Note: the PDK is modified. The flow below ran on ASAP7 with modified .lib files, in which the cells' delays, pin capacitances and power were randomly rescaled. The results are therefore not those of the original ASAP7. The other PDK files (.lef, .gds, wire RC) are unchanged.

<file path="config.mk">
export PLATFORM = asap7
export DESIGN_NAME = async_fifo_wr_arbiter
export DESIGN_NICKNAME = d
export VERILOG_FILES = /design/src/rtl/async_fifo_wr_arbiter.sv
export SDC_FILE = /design/constraint.sdc
export NUM_CORES = 1
export LEC_CHECK = 0
export BUFFER_PORTS_ARGS = -buffer_cell BUFx2_ASAP7_75t_R
export CORE_UTILIZATION = 42
export CORNER = TC
export DETAILED_ROUTE_END_ITERATION = 10
export GPL_TIMING_DRIVEN = 1
export PLACE_DENSITY = 0.77
export SLEW_MARGIN = 5
export SYNTH_ARGS = -nofsm -noshare
export SYNTH_HDL_FRONTEND = slang
export SYNTH_SLANG_ARGS = --single-unit
export TC_NLDM_LIB_FILES = /design/modified/asap7sc7p5t_AO_RVT_TT_nldm_211120.lib /design/modified/asap7sc7p5t_INVBUF_RVT_TT_nldm_220122.lib /design/modified/asap7sc7p5t_OA_RVT_TT_nldm_211120.lib /design/modified/asap7sc7p5t_SIMPLE_RVT_TT_nldm_211120.lib /design/modified/asap7sc7p5t_SEQ_RVT_TT_nldm_220123.lib
export TNS_END_PERCENT = 30
</file>
<file path="constraint.sdc">
# times in ps, capacitances in fF
create_clock -name clk -period 180 [get_ports clk]
set_input_delay 0 -clock clk [delete_from_list [all_inputs] [get_ports clk]]
set_output_delay 0 -clock clk [all_outputs]
set_load 5 [all_outputs]
</file>
<file path="src/rtl/async_fifo_wr_arbiter.sv">
// Round-robin arbiter sharing one async_fifo write port among N_REQ requesters.
// Each FIFO entry is {last, id, payload} so the read side can demultiplex.
module async_fifo_wr_arbiter #(
  parameter int unsigned N_REQ        = 4,
  parameter int unsigned BITS         = 32,
  parameter int unsigned MAX_BURST    = 8,
  parameter int unsigned IDLE_TIMEOUT = 16,
  localparam int unsigned ID_BITS     = $clog2(N_REQ),
  localparam int unsigned FIFO_BITS   = BITS + ID_BITS + 1
) (
  input  logic                    clk,
  input  logic                    rst_n,
  input  logic [N_REQ-1:0]        p_req_valid,
  input  logic [N_REQ*BITS-1:0]   p_req_data,
  input  logic [N_REQ-1:0]        p_req_last,
  output logic [N_REQ-1:0]        p_req_ready,
  output logic                    p_fifo_write_en,
  output logic [FIFO_BITS-1:0]    p_fifo_write_data,
  input  logic                    p_fifo_write_full,
  output logic                    p_grant_valid,
  output logic [ID_BITS-1:0]      p_grant_id
);

  localparam int unsigned BC_W = $clog2(MAX_BURST + 1);
  localparam int unsigned IC_W = $clog2(IDLE_TIMEOUT + 1);

  typedef enum logic {
    IDLE,
    BURST
  } state_t;

  state_t             state;
  logic [ID_BITS-1:0] grant_id;
  logic [ID_BITS-1:0] rr_ptr;
  logic [BC_W-1:0]    beat_cnt;
  logic [IC_W-1:0]    idle_cnt;

  logic [BITS-1:0]    req_data [N_REQ];
  logic               pick_found;
  logic [ID_BITS-1:0] pick_id;
  logic [ID_BITS-1:0] cand_id;

  logic               valid_g;
  logic               last_g;
  logic [BITS-1:0]    data_g;
  logic               xfer;
  logic               release_grant;

  always_comb begin
    for (int unsigned i = 0; i < N_REQ; i++) begin
      req_data[i] = p_req_data[i*BITS +: BITS];
    end
  end

  // Scan starts one past the last granted requester and wraps, so the
  // previous owner is considered last.
  always_comb begin
    pick_found = 1'b0;
    pick_id    = '0;
    cand_id    = '0;
    for (int unsigned i = 1; i <= N_REQ; i++) begin
      cand_id = ID_BITS'((32'(rr_ptr) + i) % N_REQ);
      if (!pick_found && p_req_valid[cand_id]) begin
        pick_found = 1'b1;
        pick_id    = cand_id;
      end
    end
  end

  always_comb begin
    valid_g = p_req_valid[grant_id];
    last_g  = p_req_last[grant_id];
    data_g  = req_data[grant_id];
    xfer    = (state == BURST) && valid_g && !p_fifo_write_full;
  end

  // Timeout counts only cycles where the owner has nothing to send; a stall
  // on full with data pending is not idleness.
  always_comb begin
    release_grant = 1'b0;
    if (state == BURST) begin
      if (xfer && (last_g || (beat_cnt + BC_W'(1) == BC_W'(MAX_BURST)))) begin
        release_grant = 1'b1;
      end else if (!valid_g && (idle_cnt + IC_W'(1) == IC_W'(IDLE_TIMEOUT))) begin
        release_grant = 1'b1;
      end
    end
  end

  always_comb begin
    p_req_ready       = '0;
    p_fifo_write_en   = 1'b0;
    p_fifo_write_data = '0;
    if (state == BURST && !p_fifo_write_full) begin
      p_req_ready[grant_id] = 1'b1;
    end
    if (xfer) begin
      p_fifo_write_en   = 1'b1;
      p_fifo_write_data = {last_g, grant_id, data_g};
    end
  end

  always_ff @(posedge clk or negedge rst_n) begin
    if (!rst_n) begin
      state         <= IDLE;
      grant_id      <= '0;
      rr_ptr        <= ID_BITS'(N_REQ - 1);
      beat_cnt      <= '0;
      idle_cnt      <= '0;
      p_grant_valid <= 1'b0;
      p_grant_id    <= '0;
    end else begin
      case (state)
        IDLE: begin
          beat_cnt <= '0;
          idle_cnt <= '0;
          if (pick_found) begin
            state         <= BURST;
            grant_id      <= pick_id;
            p_grant_valid <= 1'b1;
            p_grant_id    <= pick_id;
          end
        end
        BURST: begin
          if (xfer) begin
            beat_cnt <= beat_cnt + BC_W'(1);
            idle_cnt <= '0;
          end else if (!valid_g) begin
            idle_cnt <= idle_cnt + IC_W'(1);
          end
          if (release_grant) begin
            state         <= IDLE;
            rr_ptr        <= grant_id;
            p_grant_valid <= 1'b0;
            p_grant_id    <= '0;
          end
        end
        default: begin
          state         <= IDLE;
          p_grant_valid <= 1'b0;
          p_grant_id    <= '0;
        end
      endcase
    end
  end

endmodule
</file>
<file path="asap7_excerpts/config.mk">
# Some lines of asap7/config.mk
# A value set with ?= is a default, which the design's own settings replace.
export DONT_USE_CELLS          = *x1p*_ASAP7* *xp*_ASAP7*
export DONT_USE_CELLS          += SDF* ICG*
export MIN_ROUTING_LAYER       ?= M2
export MIN_CLK_ROUTING_LAYER   ?= M4
export MAX_ROUTING_LAYER       ?= M7
</file>
<file path="asap7_excerpts/tech.lef">
# Some lines of asap7/lef/asap7_tech_1x_201209.lef
LAYER M2
  TYPE ROUTING ;
  DIRECTION HORIZONTAL ;
  WIDTH 0.018 ;
  PITCH 0.045 0.036 ;
END M2
LAYER M3
  TYPE ROUTING ;
  DIRECTION VERTICAL ;
  PITCH 0.036 ;
  WIDTH 0.018 ;
END M3
LAYER M4
  TYPE ROUTING ;
  DIRECTION HORIZONTAL ;
  PITCH 0.048 ;
  WIDTH 0.024 ;
END M4
LAYER M5
  TYPE ROUTING ;
  DIRECTION VERTICAL ;
  PITCH 0.048 ;
  WIDTH 0.024 ;
END M5
LAYER M6
  TYPE ROUTING ;
  DIRECTION HORIZONTAL ;
  PITCH 0.064 ;
  WIDTH 0.032 ;
END M6
LAYER M7
  TYPE ROUTING ;
  DIRECTION VERTICAL ;
  PITCH 0.064 ;
  WIDTH 0.032 ;
  TYPE ROUTING ;
  DIRECTION VERTICAL ;
END M7
# Some lines of asap7/lef/asap7sc7p5t_28_R_1x_220121a.lef
SITE asap7sc7p5t
  CLASS CORE ;
  SIZE 0.054 BY 0.270 ;
END asap7sc7p5t
</file>
<file path="asap7_excerpts/setRC.tcl">
# Some lines of asap7/setRC.tcl
# Resistance in kohm and capacitance in fF, per um of wire. Final timing uses extracted values instead.
set_layer_rc -layer M2 -resistance 4.62311E-02 -capacitance 1.84542E-01
set_layer_rc -layer M3 -resistance 3.63251E-02 -capacitance 1.53955E-01
set_layer_rc -layer M4 -resistance 2.03083E-02 -capacitance 1.89434E-01
set_layer_rc -layer M5 -resistance 1.93005E-02 -capacitance 1.71593E-01
set_layer_rc -layer M6 -resistance 1.18619E-02 -capacitance 1.76146E-01
set_layer_rc -layer M7 -resistance 1.25311E-02 -capacitance 1.47030E-01
set_wire_rc -signal -resistance 3.23151E-02 -capacitance 1.73323E-01
set_wire_rc -clock -resistance 5.13971E-02 -capacitance 1.44549E-01
</file>
<file path="asap7_excerpts/modified/cells.lib">
/* modified .lib (not the original values) */
/* An excerpt, not the whole library; the values are the modified ones that the flow read. It holds,
   for a selection of cell families, the type with the most total area after synthesis of the first
   run. It also covers part of the worst setup path after layout of the first run. Some of that
   path's arcs have their delay table, with only the index points near the path's slews and loads.
   Where several tables fit an arc's edges, the slowest sets its delay; tables that set no delay on
   this path are left out. Further tables are examples, with their first few index points only.
   Units and nominal conditions, the same in each file, are given once. Everything else is left out.
   */
/* /design/modified/asap7sc7p5t_AO_RVT_TT_nldm_211120.lib (modified) */
library (asap7sc7p5t_AO_RVT_TT_nldm_211120) {
  delay_model : table_lookup;
  capacitive_load_unit (1,ff);
  leakage_power_unit : "1pW";
  time_unit : "1ps";
  voltage_unit : "1V";
  nom_voltage : 0.7;
  lu_table_template (delay_template_7x7_x1) {
    variable_1 : input_net_transition;
    variable_2 : total_output_net_capacitance;
  }
  power_lut_template (power_template_7x7_x1) {
    variable_1 : input_transition_time;
    variable_2 : total_output_net_capacitance;
  }
  cell (AO21x1_ASAP7_75t_R) {
    area : 0.08748;
    leakage_power () {
      value : 63.0932;
    }
    pin (Y) {
      direction : output;
      function : "(A1 * A2) + (B)";
      timing () {
        related_pin : "A1";
        timing_sense : positive_unate;
        timing_type : combinational;
        cell_rise (delay_template_7x7_x1) {
          index_1 ("5, 10, 20");
          index_2 ("0.72, 1.44, 2.88");
          values ( \
            "10.0971, 12.0789, 15.68", \
            "10.768, 12.7489, 16.3467", \
            "12.0004, 13.9834, 17.5885" \
          );
        }
      }
      internal_power () {
        related_pin : "B";
        when : "(!A1 * !A2)";
        rise_power (power_template_7x7_x1) {
          index_1 ("5, 10");
          index_2 ("0.72, 1.44");
          values ( \
            "0.103093, 0.107229", \
            "0.0988502, 0.102752" \
          );
        }
      }
    }
    pin (A1) {
      direction : input;
      capacitance : 0.394778;
      rise_capacitance : 0.394778;
      fall_capacitance : 0.38871;
    }
    pin (A2) {
      direction : input;
      capacitance : 0.404714;
      rise_capacitance : 0.404714;
      fall_capacitance : 0.404423;
    }
    pin (B) {
      direction : input;
      capacitance : 0.405223;
      rise_capacitance : 0.400802;
      fall_capacitance : 0.405223;
    }
  }
}
/* /design/modified/asap7sc7p5t_INVBUF_RVT_TT_nldm_220122.lib (modified) */
library (asap7sc7p5t_INVBUF_RVT_TT_nldm_211120) {
  lu_table_template (delay_template_7x7_x1) {
    variable_1 : input_net_transition;
    variable_2 : total_output_net_capacitance;
  }
  cell (BUFx2_ASAP7_75t_R) {
    area : 0.0729;
    leakage_power () {
      value : 99.591;
    }
    pin (Y) {
      direction : output;
      function : "A";
    }
    pin (A) {
      direction : input;
      capacitance : 0.512908;
      rise_capacitance : 0.512908;
      fall_capacitance : 0.512861;
    }
  }
  cell (BUFx6f_ASAP7_75t_R) {
    area : 0.1458;
    pin (Y) {
      direction : output;
      function : "A";
      timing () {
        related_pin : "A";
        timing_sense : positive_unate;
        timing_type : combinational;
        cell_rise (delay_template_7x7_x1) {
          index_1 ("5, 10, 20");
          index_2 ("2.88, 5.76, 11.52");
          values ( \
            "11.1636, 13.0039, 16.2358", \
            "12.4791, 14.3157, 17.5522", \
            "14.9914, 16.8205, 20.0436" \
          );
        }
      }
    }
    pin (A) {
      direction : input;
      capacitance : 1.15476;
      rise_capacitance : 1.15362;
      fall_capacitance : 1.15476;
    }
  }
  cell (INVx1_ASAP7_75t_R) {
    area : 0.04374;
    leakage_power () {
      value : 40.927;
    }
    pin (Y) {
      direction : output;
      function : "!A";
    }
    pin (A) {
      direction : input;
      capacitance : 0.613729;
      rise_capacitance : 0.613729;
      fall_capacitance : 0.613451;
    }
  }
  cell (INVx5_ASAP7_75t_R) {
    area : 0.10206;
    pin (Y) {
      direction : output;
      function : "!A";
      timing () {
        related_pin : "A";
        timing_sense : negative_unate;
        timing_type : combinational;
        cell_rise (delay_template_7x7_x1) {
          index_1 ("20, 40");
          index_2 ("11.52, 23.04, 46.08");
          values ( \
            "11.9615, 17.8022, 29.6557", \
            "16.1733, 22.747, 34.5545" \
          );
        }
      }
    }
    pin (A) {
      direction : input;
      capacitance : 2.87842;
      rise_capacitance : 2.87788;
      fall_capacitance : 2.87842;
    }
  }
}
/* /design/modified/asap7sc7p5t_OA_RVT_TT_nldm_211120.lib (modified) */
library (asap7sc7p5t_OA_RVT_TT_nldm_211120) {
  lu_table_template (delay_template_7x7_x1) {
    variable_1 : input_net_transition;
    variable_2 : total_output_net_capacitance;
  }
  cell (OA211x2_ASAP7_75t_R) {
    area : 0.11664;
    leakage_power () {
      value : 79.223;
    }
    pin (Y) {
      direction : output;
      function : "(A1 * B * C) + (A2 * B * C)";
      timing () {
        related_pin : "C";
        timing_sense : positive_unate;
        timing_type : combinational;
        when : "(A1 * !A2 * B)";
        cell_rise (delay_template_7x7_x1) {
          index_1 ("40, 80");
          index_2 ("1.44, 2.88");
          values ( \
            "24.3821, 27.4191", \
            "28.1265, 31.2391" \
          );
        }
      }
    }
    pin (A1) {
      direction : input;
      capacitance : 0.42464;
      rise_capacitance : 0.420317;
      fall_capacitance : 0.42464;
    }
    pin (A2) {
      direction : input;
      capacitance : 0.44971;
      rise_capacitance : 0.449486;
      fall_capacitance : 0.44971;
    }
    pin (B) {
      direction : input;
      capacitance : 0.342616;
      rise_capacitance : 0.342616;
      fall_capacitance : 0.337168;
    }
    pin (C) {
      direction : input;
      capacitance : 0.351875;
      rise_capacitance : 0.351875;
      fall_capacitance : 0.344395;
    }
  }
}
/* /design/modified/asap7sc7p5t_SIMPLE_RVT_TT_nldm_211120.lib (modified) */
library (asap7sc7p5t_SIMPLE_RVT_TT_nldm_211120) {
  lu_table_template (delay_template_7x7_x1) {
    variable_1 : input_net_transition;
    variable_2 : total_output_net_capacitance;
  }
  power_lut_template (power_template_7x7_x1) {
    variable_1 : input_transition_time;
    variable_2 : total_output_net_capacitance;
  }
  cell (AND2x2_ASAP7_75t_R) {
    area : 0.08748;
    leakage_power () {
      value : 131.812;
    }
    pin (Y) {
      direction : output;
      function : "(A * B)";
      timing () {
        related_pin : "A";
        timing_sense : positive_unate;
        timing_type : combinational;
        cell_rise (delay_template_7x7_x1) {
          index_1 ("5, 10");
          index_2 ("1.44, 2.88");
          values ( \
            "13.7351, 16.2679", \
            "14.5913, 17.1164" \
          );
        }
      }
      internal_power () {
        related_pin : "B";
        rise_power (power_template_7x7_x1) {
          index_1 ("5, 10");
          index_2 ("1.44, 2.88, 5.76");
          values ( \
            "0.206614, 0.215968, 0.225546", \
            "0.202624, 0.211875, 0.221672" \
          );
        }
      }
    }
    pin (A) {
      direction : input;
      capacitance : 0.333495;
      rise_capacitance : 0.333495;
      fall_capacitance : 0.324371;
    }
    pin (B) {
      direction : input;
      capacitance : 0.363162;
      rise_capacitance : 0.362957;
      fall_capacitance : 0.363162;
    }
  }
  cell (NAND2x1_ASAP7_75t_R) {
    area : 0.08748;
    leakage_power () {
      value : 57.4784;
    }
    pin (Y) {
      direction : output;
      function : "(!A) + (!B)";
      timing () {
        related_pin : "B";
        timing_sense : negative_unate;
        timing_type : combinational;
        cell_fall (delay_template_7x7_x1) {
          index_1 ("40, 80, 160");
          index_2 ("0.72, 1.44");
          values ( \
            "9.29066, 12.1674", \
            "11.5064, 15.3993", \
            "13.8745, 19.1668" \
          );
        }
      }
    }
    pin (A) {
      direction : input;
      capacitance : 0.92087;
      rise_capacitance : 0.92087;
      fall_capacitance : 0.887193;
    }
    pin (B) {
      direction : input;
      capacitance : 0.921008;
      rise_capacitance : 0.919624;
      fall_capacitance : 0.921008;
    }
  }
  cell (NOR2x1_ASAP7_75t_R) {
    area : 0.08748;
    leakage_power () {
      value : 34.4664;
    }
    pin (Y) {
      direction : output;
      function : "(!A * !B)";
      timing () {
        related_pin : "A";
        timing_sense : negative_unate;
        timing_type : combinational;
        cell_rise (delay_template_7x7_x1) {
          index_1 ("5, 10");
          index_2 ("0.72, 1.44");
          values ( \
            "6.7422, 8.78036", \
            "7.83449, 9.88874" \
          );
        }
      }
    }
    pin (A) {
      direction : input;
      capacitance : 0.901224;
      rise_capacitance : 0.867369;
      fall_capacitance : 0.901224;
    }
    pin (B) {
      direction : input;
      capacitance : 0.915462;
      rise_capacitance : 0.915462;
      fall_capacitance : 0.913239;
    }
  }
  cell (OR2x2_ASAP7_75t_R) {
    area : 0.08748;
    leakage_power () {
      value : 81.1004;
    }
    pin (Y) {
      direction : output;
      function : "(A) + (B)";
    }
    pin (A) {
      direction : input;
      capacitance : 0.445911;
      rise_capacitance : 0.436003;
      fall_capacitance : 0.445911;
    }
    pin (B) {
      direction : input;
      capacitance : 0.458272;
      rise_capacitance : 0.458272;
      fall_capacitance : 0.457212;
    }
  }
  cell (OR3x2_ASAP7_75t_R) {
    area : 0.10206;
    pin (Y) {
      direction : output;
      function : "(A) + (B) + (C)";
      timing () {
        related_pin : "B";
        timing_sense : positive_unate;
        timing_type : combinational;
        cell_fall (delay_template_7x7_x1) {
          index_1 ("5, 10, 20, 40");
          index_2 ("2.88, 5.76, 11.52");
          values ( \
            "33.4061, 39.1701, 48.7471", \
            "34.4265, 40.1836, 49.7932", \
            "36.4923, 42.2614, 51.8839", \
            "40.7103, 46.471, 56.046" \
          );
        }
      }
    }
    pin (A) {
      direction : input;
      capacitance : 0.520485;
      rise_capacitance : 0.520485;
      fall_capacitance : 0.519831;
    }
    pin (B) {
      direction : input;
      capacitance : 0.484979;
      rise_capacitance : 0.474972;
      fall_capacitance : 0.484979;
    }
    pin (C) {
      direction : input;
      capacitance : 0.510814;
      rise_capacitance : 0.500628;
      fall_capacitance : 0.510814;
    }
  }
  cell (TIEHIx1_ASAP7_75t_R) {
    area : 0.04374;
    leakage_power () {
      value : 0.657625;
    }
    pin (H) {
      direction : output;
      function : "1";
    }
  }
  cell (XNOR2x2_ASAP7_75t_R) {
    area : 0.16038;
    leakage_power () {
      value : 153.749;
    }
    pin (Y) {
      direction : output;
      function : "(A * B) + (!A * !B)";
      timing () {
        related_pin : "A";
        timing_sense : positive_unate;
        timing_type : combinational;
        when : "B";
        cell_rise (delay_template_7x7_x1) {
          index_1 ("5, 10");
          index_2 ("1.44, 2.88, 5.76");
          values ( \
            "17.4284, 20.3697, 25.4208", \
            "18.3473, 21.2882, 26.3404" \
          );
        }
      }
    }
    pin (A) {
      direction : input;
      capacitance : 0.84621;
      rise_capacitance : 0.842502;
      fall_capacitance : 0.84621;
    }
    pin (B) {
      direction : input;
      capacitance : 0.818103;
      rise_capacitance : 0.818103;
      fall_capacitance : 0.72712;
    }
  }
}
/* /design/modified/asap7sc7p5t_SEQ_RVT_TT_nldm_220123.lib (modified) */
library (asap7sc7p5t_SEQ_RVT_TT_nldm_220123) {
  lu_table_template (delay_template_7x7) {
    variable_1 : input_net_transition;
    variable_2 : total_output_net_capacitance;
  }
  power_lut_template (passive_power_template_7x1) {
    variable_1 : input_transition_time;
  }
  cell (DFFASRHQNx1_ASAP7_75t_R) {
    area : 0.37908;
    leakage_power () {
      value : 239.501;
    }
    pin (QN) {
      direction : output;
      function : "IQN";
      timing () {
        related_pin : "CLK";
        timing_sense : non_unate;
        timing_type : rising_edge;
        cell_rise (delay_template_7x7) {
          index_1 ("20, 40");
          index_2 ("2.88, 5.76");
          values ( \
            "47.6639, 57.254", \
            "51.4542, 61.0471" \
          );
        }
      }
    }
    pin (CLK) {
      direction : input;
      capacitance : 0.361061;
      rise_capacitance : 0.361061;
      fall_capacitance : 0.359655;
      internal_power () {
        when : "(!D * !RESETN * !SETN * !QN)";
        rise_power (passive_power_template_7x1) {
          index_1 ("5, 10");
          values ( \
            "0.240313, 0.237697" \
          );
        }
      }
    }
    pin (D) {
      direction : input;
      capacitance : 0.43811;
      rise_capacitance : 0.43811;
      fall_capacitance : 0.435829;
    }
    pin (RESETN) {
      direction : input;
      capacitance : 0.577036;
      rise_capacitance : 0.577036;
      fall_capacitance : 0.575113;
    }
    pin (SETN) {
      direction : input;
      capacitance : 0.841971;
      rise_capacitance : 0.840247;
      fall_capacitance : 0.841971;
    }
    ff (IQN,IQNN) {
      clear : "!SETN";
      clocked_on : "CLK";
      next_state : "!D";
      preset : "!RESETN";
    }
  }
}
</file>
Results with the modified .lib:
After elaboration in Yosys (flattened, before gate mapping)

Cells that the tools add are included.

Flip-flop bits (word level): 17
Input bits: 139
Output and inout bits: 43
Logic and storage cells: 91

$add $sub $neg: 6
Magnitude comparators: 7
Eq/ne operators: 6
Muxes and demuxes: 45
Bitwise operators: 2
Reduce and logical (&&, ||, !) cells: 18

Operators with widths:

| kind                                                                 | count |
|---|---|
| 32-bit binary-select mux with 2-bit select                           | 1 |
| 32-bit 2-to-1 mux                                                    | 2 |
| 35-bit 2-to-1 mux                                                    | 1 |
| 1-bit 2-to-1 mux                                                     | 19 |
| 2-bit by 3-bit < comparator with 1-bit output, second input constant | 5 |
| 1-bit binary-select mux with 2-bit select                            | 6 |
| 2-bit 2-to-1 mux                                                     | 6 |
| 5-bit 2-to-1 mux                                                     | 2 |
| 5-bit case mux with 2 select lines                                   | 1 |
| 1-bit logical AND                                                    | 9 |
| 4-bit 2-to-1 mux                                                     | 2 |
| 4-bit case mux with 2 select lines                                   | 1 |
| 2-bit AND reduction                                                  | 3 |
| 5-bit by 1-bit adder with 5-bit output, second input constant        | 1 |
| 5-bit equality test, second input constant                           | 1 |
| 1-bit logical NOT                                                    | 5 |
| 2-bit by 1-bit adder with 2-bit output, second input constant        | 2 |
| 2-bit adder, second input constant                                   | 2 |
| 4-bit by 1-bit adder with 4-bit output, second input constant        | 1 |
| 4-bit equality test, second input constant                           | 1 |
| 2-bit by 1-bit != test with 1-bit output, second input constant      | 2 |
| 1-bit case mux with 2 select lines                                   | 2 |
| 2-bit case mux with 2 select lines                                   | 1 |
| 3-bit greater-or-equal comparator, second input constant             | 1 |
| other kinds (7)                                                      | 7 |

Longest topological paths before layout

Gate-level depths: netlist of the first run.

Word-level depth: 15
Gate-level depth with buffers: 8
Mapped depth without buffers: 6

Worst setup path after synthesis of the first run

No wires, ideal clock.

Kind: reg-to-reg
Start point: register grant_id[0]
End point: register rr_ptr[0]
Setup time: 12.5 ps
Arrival: 191.6 ps
Required time: 167.5 ps
Slack: -24.0 ps
Stages on the path, launching flop included: 9
Path buffers: 3
Clock period less this slack: 204.0 ps
Cell sequence: DFFASRHQNx1 -> BUFx4f -> OA211x2 -> OR3x2 -> INVx3 -> BUFx12f -> BUFx12f -> AND2x4 -> OA22x2

Longest elaborated chain between the ends: 8
Elaborated cells on any way between the ends: 14
Those cells by class: mux: 7; reduce/logical: 7

RTL lines:

| element                                                | line   | text |
|---|---|---|
| start: declaration                                     | 33     | `logic [ID_BITS-1:0] grant_id;` |
| start signal: assignment                               | 119    | `grant_id <= pick_id;` |
| 1-bit binary-select mux with 2-bit select              | 71     | `valid_g = p_req_valid[grant_id];` |
| 1-bit 2-to-1 mux (implied by the code)                 | 71     |  |
| 1-bit logical NOT or 1-bit logical AND (tied branches) | --     |  |
| 1-bit logical AND, on equally long branches            | 84, 74 |  |
| 1-bit 2-to-1 mux or 1-bit logical AND (tied branches)  | 84, 82 |  |
| 1-bit 2-to-1 mux                                       | 82     | `if (xfer && (last_g \|\| (beat_cnt + BC_W'(1) == BC_W'(MAX_BURST)))) begin` |
| 1-bit 2-to-1 mux                                       | 81     | `if (state == BURST) begin` |
| 2-bit AND reduction (no line)                          | --     |  |
| end signal: assignment                                 | 107    | `rr_ptr <= ID_BITS'(N_REQ - 1);` |
| end signal: assignment                                 | 133    | `rr_ptr <= grant_id;` |
| end: declaration                                       | 34     | `logic [ID_BITS-1:0] rr_ptr;` |

Parallel ways exist; a longest one is shown, timed or not. The select of a mux whose other input is x is not followed.
A chain may end at the register's enable or synchronous reset.

Final worst setup path of the first run

Start point: register grant_id[0]
End point: output p_fifo_write_data[29]

Longest elaborated chain between the ends: 5
Elaborated cells on any way between the ends: 9
Those cells by class: mux: 6; bitwise: 1; reduce/logical: 2

RTL lines:

| element                                                                                                             | line   | text |
|---|---|---|
| 2-bit inverter with 3-bit output (implied by the code) or 1-bit binary-select mux with 2-bit select (tied branches) | 73, 71 |  |
| 32-bit binary-select mux with 2-bit select or 1-bit 2-to-1 mux (tied branches)                                      | 73, 71 |  |
| 32-bit 2-to-1 mux (implied by the code) or 1-bit logical AND (tied branches) (2 in a row)                           | 73, 74 |  |
| 35-bit 2-to-1 mux (*)                                                                                               | 97     | `if (xfer) begin` |
| end: declaration                                                                                                    | 18     | `output logic [FIFO_BITS-1:0] p_fifo_write_data,` |

Mark *: on every way between the ends. The rest lies on a longest branch, timed or not. The select of a mux whose other input is x is not followed.

Cells and area after synthesis of the first run, for the excerpt's cell types

Instances and area:

| cell type        | count | area of all instances (sq um) |
|---|---|---|
| AO21x1           | 74    | 6.474 |
| DFFASRHQNx1      | 17    | 6.444 |
| AND2x2           | 70    | 6.124 |
| OA211x2          | 39    | 4.549 |
| BUFx2            | 51    | 3.718 |
| OR2x2            | 35    | 3.062 |
| BUFx6f           | 18    | 2.624 |
| NAND2x1          | 11    | 0.962 |
| INVx1            | 20    | 0.875 |
| NOR2x1           | 6     | 0.525 |
| XNOR2x2          | 1     | 0.160 |
| OR3x2            | 1     | 0.102 |
| TIEHIx1          | 1     | 0.044 |
| other types (19) | 41    | 4.855 |
| all cells        | 385   | 40.518 |

Slew, load and delay along the final worst setup path of the first run

Extracted parasitics: loads include the wires, and delays are computed at the effective capacitance, not at the whole load.

Kind: reg-to-output
Launch clock arrival: 33.0 ps

Arcs:

| cell type   | timing arc | edges        | wire delay to the input (ps) | slew at the input (ps) | fanout | load capacitance (fF) | arc delay (ps) | output arrival (ps) |
|---|---|---|---|---|---|---|---|---|
| DFFASRHQNx1 | CLK to QN  | rise to rise | 0.0                          | 21.9                   | 7      | 5.56                  | 56.8           | 89.8 |
| NAND2x1     | B to Y     | rise to fall | 0.4                          | 43.1                   | 1      | 0.66                  | 9.2            | 99.4 |
| OA211x2     | B to Y     | fall to fall | 0.1                          | 10.5                   | 2      | 1.26                  | 26.6           | 126.1 |
| OR3x2       | B to Y     | fall to fall | 0.1                          | 10.8                   | 2      | 4.13                  | 37.0           | 163.2 |
| INVx5       | A to Y     | fall to rise | 0.3                          | 21.5                   | 38     | 21.34                 | 13.0           | 176.5 |
| OA211x2     | C to Y     | rise to rise | 9.6                          | 41.2                   | 1      | 1.28                  | 24.1           | 210.2 |
| BUFx6f      | A to Y     | rise to rise | 0.1                          | 10.0                   | 1      | 5.79                  | 13.7           | 224.0 |

Arrival: 225.4 ps
Required time: 180.0 ps
Slack: -45.4 ps

Results with the modified .lib:
==> results of run 1 <==
## per-stage QoR
step	util (%)	worst slack (ps)	instance area (um^2)	hold WS [ps]	TNS (ps)
finish	58.33	-45.42	55.42	3.740	-1540
global route	58.33	-51.16	55.42	3.790	-1801
CTS	57.87	-41.97	54.98	3.677	-1414
detailed placement	54.34	-10.51	51.63	9.759	-361.9
global placement	54.34	-9.301	51.63	9.744	-277.6
floorplan	-	-21.53	41.26	-18.13	-517.9
## cell families after synthesis
group,after synthesis,share of synthesized area [%]
buffers and inverters,93,19.58
DFF,17,15.91
AOI/OAI and AO/OA,130,32.42
and+or+nand+nor,142,31.20
xor gates and xnor gates,2,0.7917
other,1,0.1080
## power groups by stage
stage          Clock [mW]  Sequential, mW  Combinational [mW]
3_5_place_dp            0           0.193                1.41
6_report           0.0593           0.190                1.62
2_1_floorplan           0           0.183                1.36
5_1_grt            0.0625           0.194                1.68
4_1_cts            0.0583           0.191                1.59
3_3_place_gp            0           0.191                1.40
## cells in the final DEF (no fill, tap or decap), drive strengths merged
master     count
INV           22
NOR2           6
DFFASRHQN     17
OAI21          2
AND4           1
XOR2           1
AO22           1
OA21           4
AND3           6
OR2           35
AO21          74
OR5            1
AND2          71
BUF          210
NAND2         11
XNOR2          1
AOI22          1
NOR3           1
AOI21          4
OA211         39
TIEHI         17
OR4            2
OA22           2
OR3            8
OAI22          1
AO221          2
## path summary, 6_finish.rpt
check | endpoint | slack (ps)
worst max-delay path | p_fifo_write_data[29] | -45
min in group clk | grant_id[1] | 4
worst min-delay path | p_grant_valid | 4
max in group asynchronous | rr_ptr[1] | 150
worst max register to register | beat_cnt[3] | -14
worst min register to register | p_grant_valid | 42
## layer usage
| metal | up-vias | GRT usage, % | part of all wire (%) |
|---|---|---|---|
| M3 | 284 | 19.54 | 44 |
| M6 | 0 | 0 | 0 |
| M5 | 0 | 3.494 | 7.8 |
| M4 | 87 | 3.140 | 17 |
| M1 | 1555 | - | - |
| M7 | - | 0 | 0 |
| M2 | 1964 | 21.11 | 31 |
## tightest hold or removal path, stage by stage
cell and delay [ps]:
BUFx2 10, BUFx2 11, BUFx2 11, BUFx2 28
## timing repair
| action | 4_1_cts | 5_1_grt |
|---|---|---|
| hold endpoints to repair | 20 | 0 |
| pin swaps | 5 | 11 |
| setup buffers | 1 | 1 |
| setup endpoints to repair | 48 | 51 |
| hold buffers | 4 | 0 |
| resized for setup | 106 | 8 |
## cell type report
| cell class | instances | area (um^2) |
|---|---|---|
| fill | 542 | 39.58 |
| inverter | 21 | 1.006 |
| clock inverter | 1 | 0.07290 |
| tie | 17 | 0.7436 |
| sequential | 17 | 6.444 |
| timing repair buffer | 207 | 18.65 |
| tap | 72 | 2.100 |
| multi-input combinational | 274 | 26.19 |
| clock buffer | 3 | 0.2187 |
## sequential cells by signal (all words and copies together), names as in the netlist
signal and count:
p_grant_valid 1, grant_id 2, p_grant_id 2, idle_cnt 5, state 1, rr_ptr 2, beat_cnt 4
==> results.sh, run 1 <==
export IMPL_rsz0062_at_grt="yes"
export IMPL_clkPwrFrac_pct=3.2
export IMPL_synth_largest_area_cell="AO21x1"
export IMPL_wl_mm=1.157
export IMPL_die_area_um2=139.7
export IMPL_h_tree_depth=1
export IMPL_yosysMostFrequentCell="AO21x1"
export IMPL_clock_sinks=17
export IMPL_worstMarginPinSlew_ps=48.48
export IMPL_drt_first_pass_iters=3
export IMPL_critPathCaptureType="output pin"
export IMPL_antennaDiodeCount=0
export IMPL_cts_buffers_inserted=3
export IMPL_pwr_share_seq_pct=10.2
export IMPL_startpoint_type="flop"
export IMPL_synth_top_area_share_pct=15.98
export IMPL_dp_hpwl_um=925.7
export IMPL_grt_max_degree=39
export IMPL_setup_violations=46
export IMPL_p_sw_uw=719.5
export IMPL_cp_arrival_ps=225
export IMPL_drv_cap=0
export IMPL_fin_skew_ps=2.892
export IMPL_wl_per_cell_um=1.891
export IMPL_power_internal_mw=1.151
export IMPL_coreArea_um2=95.00
export IMPL_portBuffers=181
export IMPL_first_iter_violations=74
export IMPL_yosysSeqAreaShare_pct=15.91
export IMPL_synth_common_cells="74 x AO21x1, 70 x AND2x2, 51 x BUFx2, 39 x OA211x2, 35 x OR2x2"
export IMPL_cts_root_buf="BUFx2"
export IMPL_vias=3890
export IMPL_p_leak_nw=37.10
export IMPL_grt_pass1_vias=3826
export IMPL_finalCriticalPeriod_ps=225.4
export IMPL_pwr_share_comb_pct=86.6
export IMPL_gp_congestion=0.5265
export IMPL_syn_mean_instance_area_um2=0.1052
export IMPL_cts_max_path_buffers=2
export IMPL_synthFlopType="DFFASRHQNx1"
export IMPL_crit_family="flip-flops"
export IMPL_fmax_ghz=4.436
export IMPL_status="complete, but fails checks"
export IMPL_drt_m2_wl_um=354
export IMPL_async_flop_share_pct=100.0
export IMPL_power_mw=1.871
export IMPL_cts_tree="built"
export IMPL_critical_path_class="flop to output pin"
export IMPL_grt_overflow_total=0
export IMPL_violations="negative setup slack"
export IMPL_path_max_fanout=38
export IMPL_post_drt_via_cell_ratio=6.356
export IMPL_rows=36
export IMPL_grt_first_pass_wirelength_mm=1.781
export IMPL_r2r_start="grant_id[0]"
export IMPL_ir_drop_mv=11.29
export IMPL_area_growth_pct=36.78
export IMPL_drive_gt1_share_pct=67.96
export IMPL_finalNonFillerCells=612
export IMPL_slew_violations=0
export IMPL_chipWidth_um=11.82
export IMPL_clk_pin_slew_ps=23
export IMPL_crit_cells=6
export IMPL_crit_required_ps=180
export IMPL_hold_path_class="input pin to asynchronous set/reset pin"
export IMPL_grt_usage_pct=9.674
export IMPL_worst_r2r_cell_count=7
export IMPL_netlist_instances=385
export IMPL_crit_chain="NAND2x1 -> OA211x2 -> OR3x2 -> INVx5 -> OA211x2 -> BUFx6f"
export IMPL_slew_limit_headroom_pct=84.85
export IMPL_worst_path_max_delay_cell="DFFASRHQNx1"
export IMPL_ys_ff_latch=17
export IMPL_netlist_top_cells_area="AO21x1 16%, DFFASRHQNx1 16%, AND2x2 15%"
export IMPL_wl_m3_um=511
export IMPL_power_density_nw_per_um2=33760
export IMPL_synth_cell_types=32
export IMPL_cp_slowest_stage_delay_ps=57
export IMPL_final_hold_violation_count=0
export IMPL_crit_top_cell="OA211x2"
export IMPL_post_route_period_util_pct=125.2
export IMPL_final_antenna_net_count=0
export IMPL_nNetsFinal=680
export IMPL_route_m4_wl_um=200
export IMPL_p_sw_share_pct=38.46
export IMPL_die_h_um=11.82
export IMPL_clk_latency_ps=34
export IMPL_start_util_pct=42.65
export IMPL_numPlacedInstances=602
export IMPL_critPathBufInv=2
export IMPL_cp_startpoint="grant_id[0]"
export IMPL_yosys_warnings=1
export IMPL_drc=0
export IMPL_boundaryPins=182
export IMPL_syn_cell_area_um2=40.52
export IMPL_fin_ws_ps=-45.42
Power figures use the tool's default switching activity.
==> run 2: changes to the inputs <==
--- a/config.mk
+++ b/config.mk
@@ -6,11 +6,12 @@
 export NUM_CORES = 1
 export LEC_CHECK = 0
 export BUFFER_PORTS_ARGS = -buffer_cell BUFx2_ASAP7_75t_R
-export CORE_UTILIZATION = 42
+export CAP_MARGIN = 20
+export CORE_UTILIZATION = 46
 export CORNER = TC
 export DETAILED_ROUTE_END_ITERATION = 10
 export GPL_TIMING_DRIVEN = 1
-export PLACE_DENSITY = 0.77
+export PLACE_DENSITY = 0.8
 export SLEW_MARGIN = 5
 export SYNTH_ARGS = -nofsm -noshare
 export SYNTH_HDL_FRONTEND = slang
==> constraint.sdc (replaced) <==
# times in ps, capacitances in fF
create_clock -name clk -period 250 [get_ports clk]
set_input_delay 0 -clock clk [delete_from_list [all_inputs] [get_ports clk]]
set_output_delay 0 -clock clk [all_outputs]
set_load 5 [all_outputs]
Results with the modified .lib:
==> run 2 against run 1 <==
The run now ends clean. Non-clock buffer count decreased by 13. Die area decreased by 7.2%. Hold slack improved by 2.0 ps. Clock-buffer cell count grew 1. Sequential share of layout area up 1.0 points. Setup slack better by 55 ps. Final cell count fell by 2.8%. Register-to-register slack improved by 64 ps. Sequential power fell by 28%. Critical path type unchanged. Largest cell class unchanged. Largest power group unchanged.
==> results.sh, run 2 (synthesized netlist as in run 1, its figures left out) <==
export IMPL_status="completed"
export IMPL_grt_first_pass_wirelength_mm=1.702
export IMPL_place_area_um2=50.17
export IMPL_drive_gt1_share_pct=66.98
export IMPL_first_iter_violations=102
export IMPL_cts_root_buf="BUFx2"
export IMPL_antennaDiodeCount=0
export IMPL_wl_per_cell_um=1.892
export IMPL_grt_max_degree=61
export IMPL_cts_buffers_inserted=3
export IMPL_critPathCaptureType="output pin"
export IMPL_worstMarginPinSlew_ps=78.32
export IMPL_critical_path_class="flop to output pin"
export IMPL_rows=34
export IMPL_grt_pass1_vias=3749
export IMPL_fin_tns_setup_ps=0
export IMPL_cp_arrival_ps=240
export IMPL_vias=3900
export IMPL_worst_r2r_cell_count=6
export IMPL_r2r_start="grant_id[0]"
export IMPL_clock_sinks=17
export IMPL_fin_skew_ps=2.134
export IMPL_route_m4_wl_um=241
export IMPL_top_register="idle_cnt"
export IMPL_p_leak_nw=29.46
export IMPL_cts_max_path_buffers=2
export IMPL_dp_hpwl_um=914.4
export IMPL_rsz0062_at_grt="no"
export IMPL_path_max_fanout=38
export IMPL_cts_tree="built"
export IMPL_final_area_um2=50.86
export IMPL_clk_latency_ps=32
export IMPL_slew_violations=0
export IMPL_drv_cap=0
export IMPL_grt_usage_pct=10.05
export IMPL_die_h_um=11.39
export IMPL_wl_m3_um=476
export IMPL_nNetsFinal=667
export IMPL_crit_required_ps=250
export IMPL_final_antenna_net_count=0
export IMPL_hold_path_class="input pin to asynchronous set/reset pin"
export IMPL_drt_m2_wl_um=334
export IMPL_portBuffers=181
export IMPL_post_route_period_util_pct=96.04
export IMPL_drc=0
export IMPL_setup_violations=0
export IMPL_start_util_pct=47.25
export IMPL_chipWidth_um=11.39
export IMPL_wl_mm=1.126
export IMPL_largest_register_ff_count=5
export IMPL_reg_top3="idle_cnt (5), beat_cnt (4)"
export IMPL_r2r_end="rr_ptr[0]"
export IMPL_slew_limit_headroom_pct=75.53
export IMPL_coreArea_um2=85.76
export IMPL_die_area_um2=129.6
export IMPL_drt_first_pass_iters=4
export IMPL_hold_slack_ps=5.708
export IMPL_highest_layer="M5"
export IMPL_r2r_slack_ps=50
export IMPL_power_mw=1.139
export IMPL_boundaryPins=182
export IMPL_h_tree_depth=1
export IMPL_power_density_nw_per_um2=22390
export IMPL_post_drt_via_cell_ratio=6.555
export IMPL_gp_congestion=0.5484
export IMPL_finalCriticalPeriod_ps=240.1
export IMPL_startpoint_type="flop"
export IMPL_fin_util_pct=59.30
export IMPL_final_hold_violation_count=0
export IMPL_area_growth_pct=25.51
export IMPL_fmax_ghz=4.165
export IMPL_layout_commonest_cell="BUFx2"
export IMPL_ir_drop_mv=6.671
export IMPL_final_cell_mix="189 x BUFx2, 74 x AO21x1, 70 x AND2x2"
export IMPL_grt_overflow_total=0
export IMPL_clk_pin_slew_ps=21
[run 2: changes by cell type in the layout (fill, tap and decap cells not counted)]
cell / previous run / this run
BUFx6f: 40 / 1
BUFx12f: 2 / 0
BUFx2: 152 / 189
BUFx3: 15 / 8
INVx5: 1 / 0
OR2x6: 1 / 0
OR2x2: 34 / 35
INVx1: 19 / 20
INVx3: 2 / 0
INVx4: 0 / 1
BUFx4f: 1 / 0
[run 2: metal layers]
metal  up-vias  track usage [%]
M3         367            19.60
M2        1927            22.50
M7           -                0
M5           0            2.450
M4          77            4.471
M1        1529                -
M6           0                0
[run 2: through the flow]
stage | std cells | worst slack [ps]
CTS | 594 | 11.79
detailed placement | 586 | 48.49
finish | 595 | 9.892
floorplan | 401 | 45.96
global placement | 586 | 53.95
global route | 595 | 2.786
[run 2: how the worst max path moves through the flow]
stage                                       end  depth (start not counted)   startpoint  slack, ps
after floorplan                       rr_ptr[0]                          8  grant_id[0]         46
after global placement    p_fifo_write_data[30]                          6  grant_id[0]         54
after detailed placement  p_fifo_write_data[31]                          6  grant_id[0]         48
after CTS                 p_fifo_write_data[31]                          6  grant_id[0]         12
after global routing      p_fifo_write_data[22]                          6  grant_id[0]          3
final                     p_fifo_write_data[22]                          6  grant_id[0]         10
[run 2: final cells by class]
class | count | area (um^2)
multi-input combinational | 274 | 26.10
sequential | 17 | 6.444
fill | 503 | 34.90
timing repair buffer | 194 | 14.33
clock buffer | 4 | 0.2916
tap | 68 | 1.983
tie | 17 | 0.7436
inverter | 21 | 0.9623
[run 2: critical path, cell delays in order, from the launching register on]
cell         delay, ps
DFFASRHQNx1         54
NAND2x1             11
OA211x2             28
OR3x2               42
INVx4               17
OA211x2             24
BUFx2               20
[run 2: timing repair]
| action | CTS | global route |
|---|---|---|
| hold endpoints to repair | 20 | 0 |
| hold buffers | 4 | 0 |
| setup buffers | 0 | 1 |
| resized for setup | 0 | 1 |
| setup endpoints to repair | 0 | 6 |
[run 2: power by group]
part	switching, mW	internal [mW]
sequential	0.0305	0.105
combinational	0.433	0.528
clock	0.0225	0.0203
==> run 3: changes to the inputs <==
--- a/config.mk
+++ b/config.mk
@@ -5,13 +5,14 @@
 export SDC_FILE = /design/constraint.sdc
 export NUM_CORES = 1
 export LEC_CHECK = 0
+export ABC_AREA = 0
 export BUFFER_PORTS_ARGS = -buffer_cell BUFx2_ASAP7_75t_R
 export CAP_MARGIN = 20
-export CORE_UTILIZATION = 46
+export CORE_UTILIZATION = 45
 export CORNER = TC
 export DETAILED_ROUTE_END_ITERATION = 10
 export GPL_TIMING_DRIVEN = 1
-export PLACE_DENSITY = 0.8
+export PLACE_DENSITY = 0.79
 export SLEW_MARGIN = 5
 export SYNTH_ARGS = -nofsm -noshare
 export SYNTH_HDL_FRONTEND = slang
Results with the modified .lib:
==> run 3 against run 2 <==
Clock skew is 0.18 ps higher. Cell area hardly changed. Fmax shrank 1.1%. Sequential power barely moved. Setup slack lost 2.6 ps. Global-route usage is 0.23 points lower. Largest cell class unchanged.
==> results.sh, run 3 (synthesized netlist as in run 1, its figures left out) <==
export IMPL_status="completed"
export IMPL_post_route_period_util_pct=97.08
export IMPL_crit_required_ps=250
export IMPL_ir_drop_mv=6.670
export IMPL_post_drt_via_cell_ratio=6.564
export IMPL_path_max_fanout=38
export IMPL_gp_congestion=0.5608
export IMPL_grt_first_pass_wirelength_mm=1.733
export IMPL_drt_first_pass_iters=3
export IMPL_finalCriticalPeriod_ps=242.7
export IMPL_slew_limit_headroom_pct=79.29
export IMPL_dp_hpwl_um=887.5
export IMPL_largest_register_ff_count=5
export IMPL_critPathCaptureType="output pin"
export IMPL_fin_tns_setup_ps=0
export IMPL_layout_commonest_cell="BUFx2"
export IMPL_top_register="idle_cnt"
export IMPL_clk_latency_ps=32
export IMPL_first_iter_violations=93
export IMPL_start_util_pct=46.71
export IMPL_wl_mm=1.106
export IMPL_slew_violations=0
export IMPL_drc=0
export IMPL_cts_max_path_buffers=2
export IMPL_nNetsFinal=666
export IMPL_clk_pin_slew_ps=20
export IMPL_highest_layer="M5"
export IMPL_coreArea_um2=86.75
export IMPL_power_density_nw_per_um2=22260
export IMPL_final_hold_violation_count=0
export IMPL_p_leak_nw=29.44
export IMPL_drt_m2_wl_um=379
export IMPL_cts_root_buf="BUFx2"
export IMPL_portBuffers=181
export IMPL_final_area_um2=50.81
export IMPL_cp_arrival_ps=243
export IMPL_route_m4_wl_um=168
export IMPL_grt_max_degree=39
export IMPL_fmax_ghz=4.120
export IMPL_hold_slack_ps=5.568
export IMPL_setup_violations=0
export IMPL_cts_buffers_inserted=3
export IMPL_startpoint_type="flop"
export IMPL_die_h_um=11.49
export IMPL_grt_usage_pct=9.822
export IMPL_rows=34
export IMPL_final_antenna_net_count=0
export IMPL_area_growth_pct=25.40
export IMPL_place_area_um2=50.23
export IMPL_grt_pass1_vias=3711
export IMPL_rsz0062_at_grt="no"
export IMPL_h_tree_depth=1
export IMPL_final_cell_mix="189 x BUFx2, 74 x AO21x1, 70 x AND2x2"
export IMPL_fin_skew_ps=2.318
export IMPL_antennaDiodeCount=0
export IMPL_worstMarginPinSlew_ps=66.28
export IMPL_chipWidth_um=11.49
export IMPL_clock_sinks=17
export IMPL_grt_overflow_total=0
export IMPL_drive_gt1_share_pct=66.92
export IMPL_vias=3899
export IMPL_wl_m3_um=451
export IMPL_hold_path_class="input pin to flop"
export IMPL_cts_tree="built"
export IMPL_reg_top3="idle_cnt (5), beat_cnt (4)"
export IMPL_drv_cap=0
export IMPL_critical_path_class="flop to output pin"
export IMPL_boundaryPins=182
export IMPL_wl_per_cell_um=1.862
export IMPL_die_area_um2=132.0
==> run 3: cell type report <==
type,count,area [um^2]
Inverter,21,0.9477
Multi-Input combinational cell,274,26.10
Clock buffer,4,0.2916
Tie cell,17,0.7436
Tap cell,68,1.983
Fill cell,505,35.94
Timing Repair Buffer,193,14.30
Sequential cell,17,6.444
==> run 3: what timing repair did <==
| action | CTS | global route |
|---|---|---|
| endpoints found under the hold margin | 20 | 0 |
| setup buffers | 0 | 0 |
| hold buffers | 4 | 0 |
| gates resized for setup | 0 | 0 |
==> run 3: worst paths after layout <==
path,depth (start not counted),to,from,slack [ps]
setup / recovery,6,p_fifo_write_data[2],grant_id[0],7
hold / removal,4,grant_id[1],p_req_valid[1],6
setup reg to reg,6,rr_ptr[0],grant_id[0],45
hold reg to reg,2,p_grant_valid,p_grant_valid,44
max in group asynchronous,4,rr_ptr[0],rst_n,216
min in group asynchronous,4,grant_id[0],rst_n,6
==> run 3: metal layers <==
metal / GRT usage, % / vias up
M7: 0 / -
M4: 3.216 / 101
M6: 0 / 0
M1: - / 1527
M2: 22.44 / 1940
M3: 17.61 / 331
M5: 5.224 / 0
==> run 3: critical path, cell delays in order (launching register included) <==
cell and delay, ps:
DFFASRHQNx1 55, NAND2x1 11, OA211x2 28, OR3x2 41, INVx3 23, OA211x2 23, BUFx2 20
==> run 3: power by group <==
| part | switching (mW) | total, mW | internal, mW |
|---|---|---|---|
| Clock | 0.0215 | 0.0418 | 0.0203 |
| Sequential | 0.0304 | 0.136 | 0.105 |
| Combinational | 0.427 | 0.953 | 0.526 |
| Total | 0.479 | 1.13 | 0.652 |
==> run 3: metrics by stage <==
step | setup WS, ps | util, % | power, mW | std cells
final | 7.290 | 58.57 | 1.131 | 594
after global routing | 1.351 | 58.57 | 1.176 | 594
after CTS | 11.84 | 58.57 | 1.134 | 594
after detailed placement | 48.48 | 57.90 | 1.090 | 586
after global placement | 53.39 | 57.90 | 1.081 | 586
after floorplan | 45.96 | - | 1.104 | 401
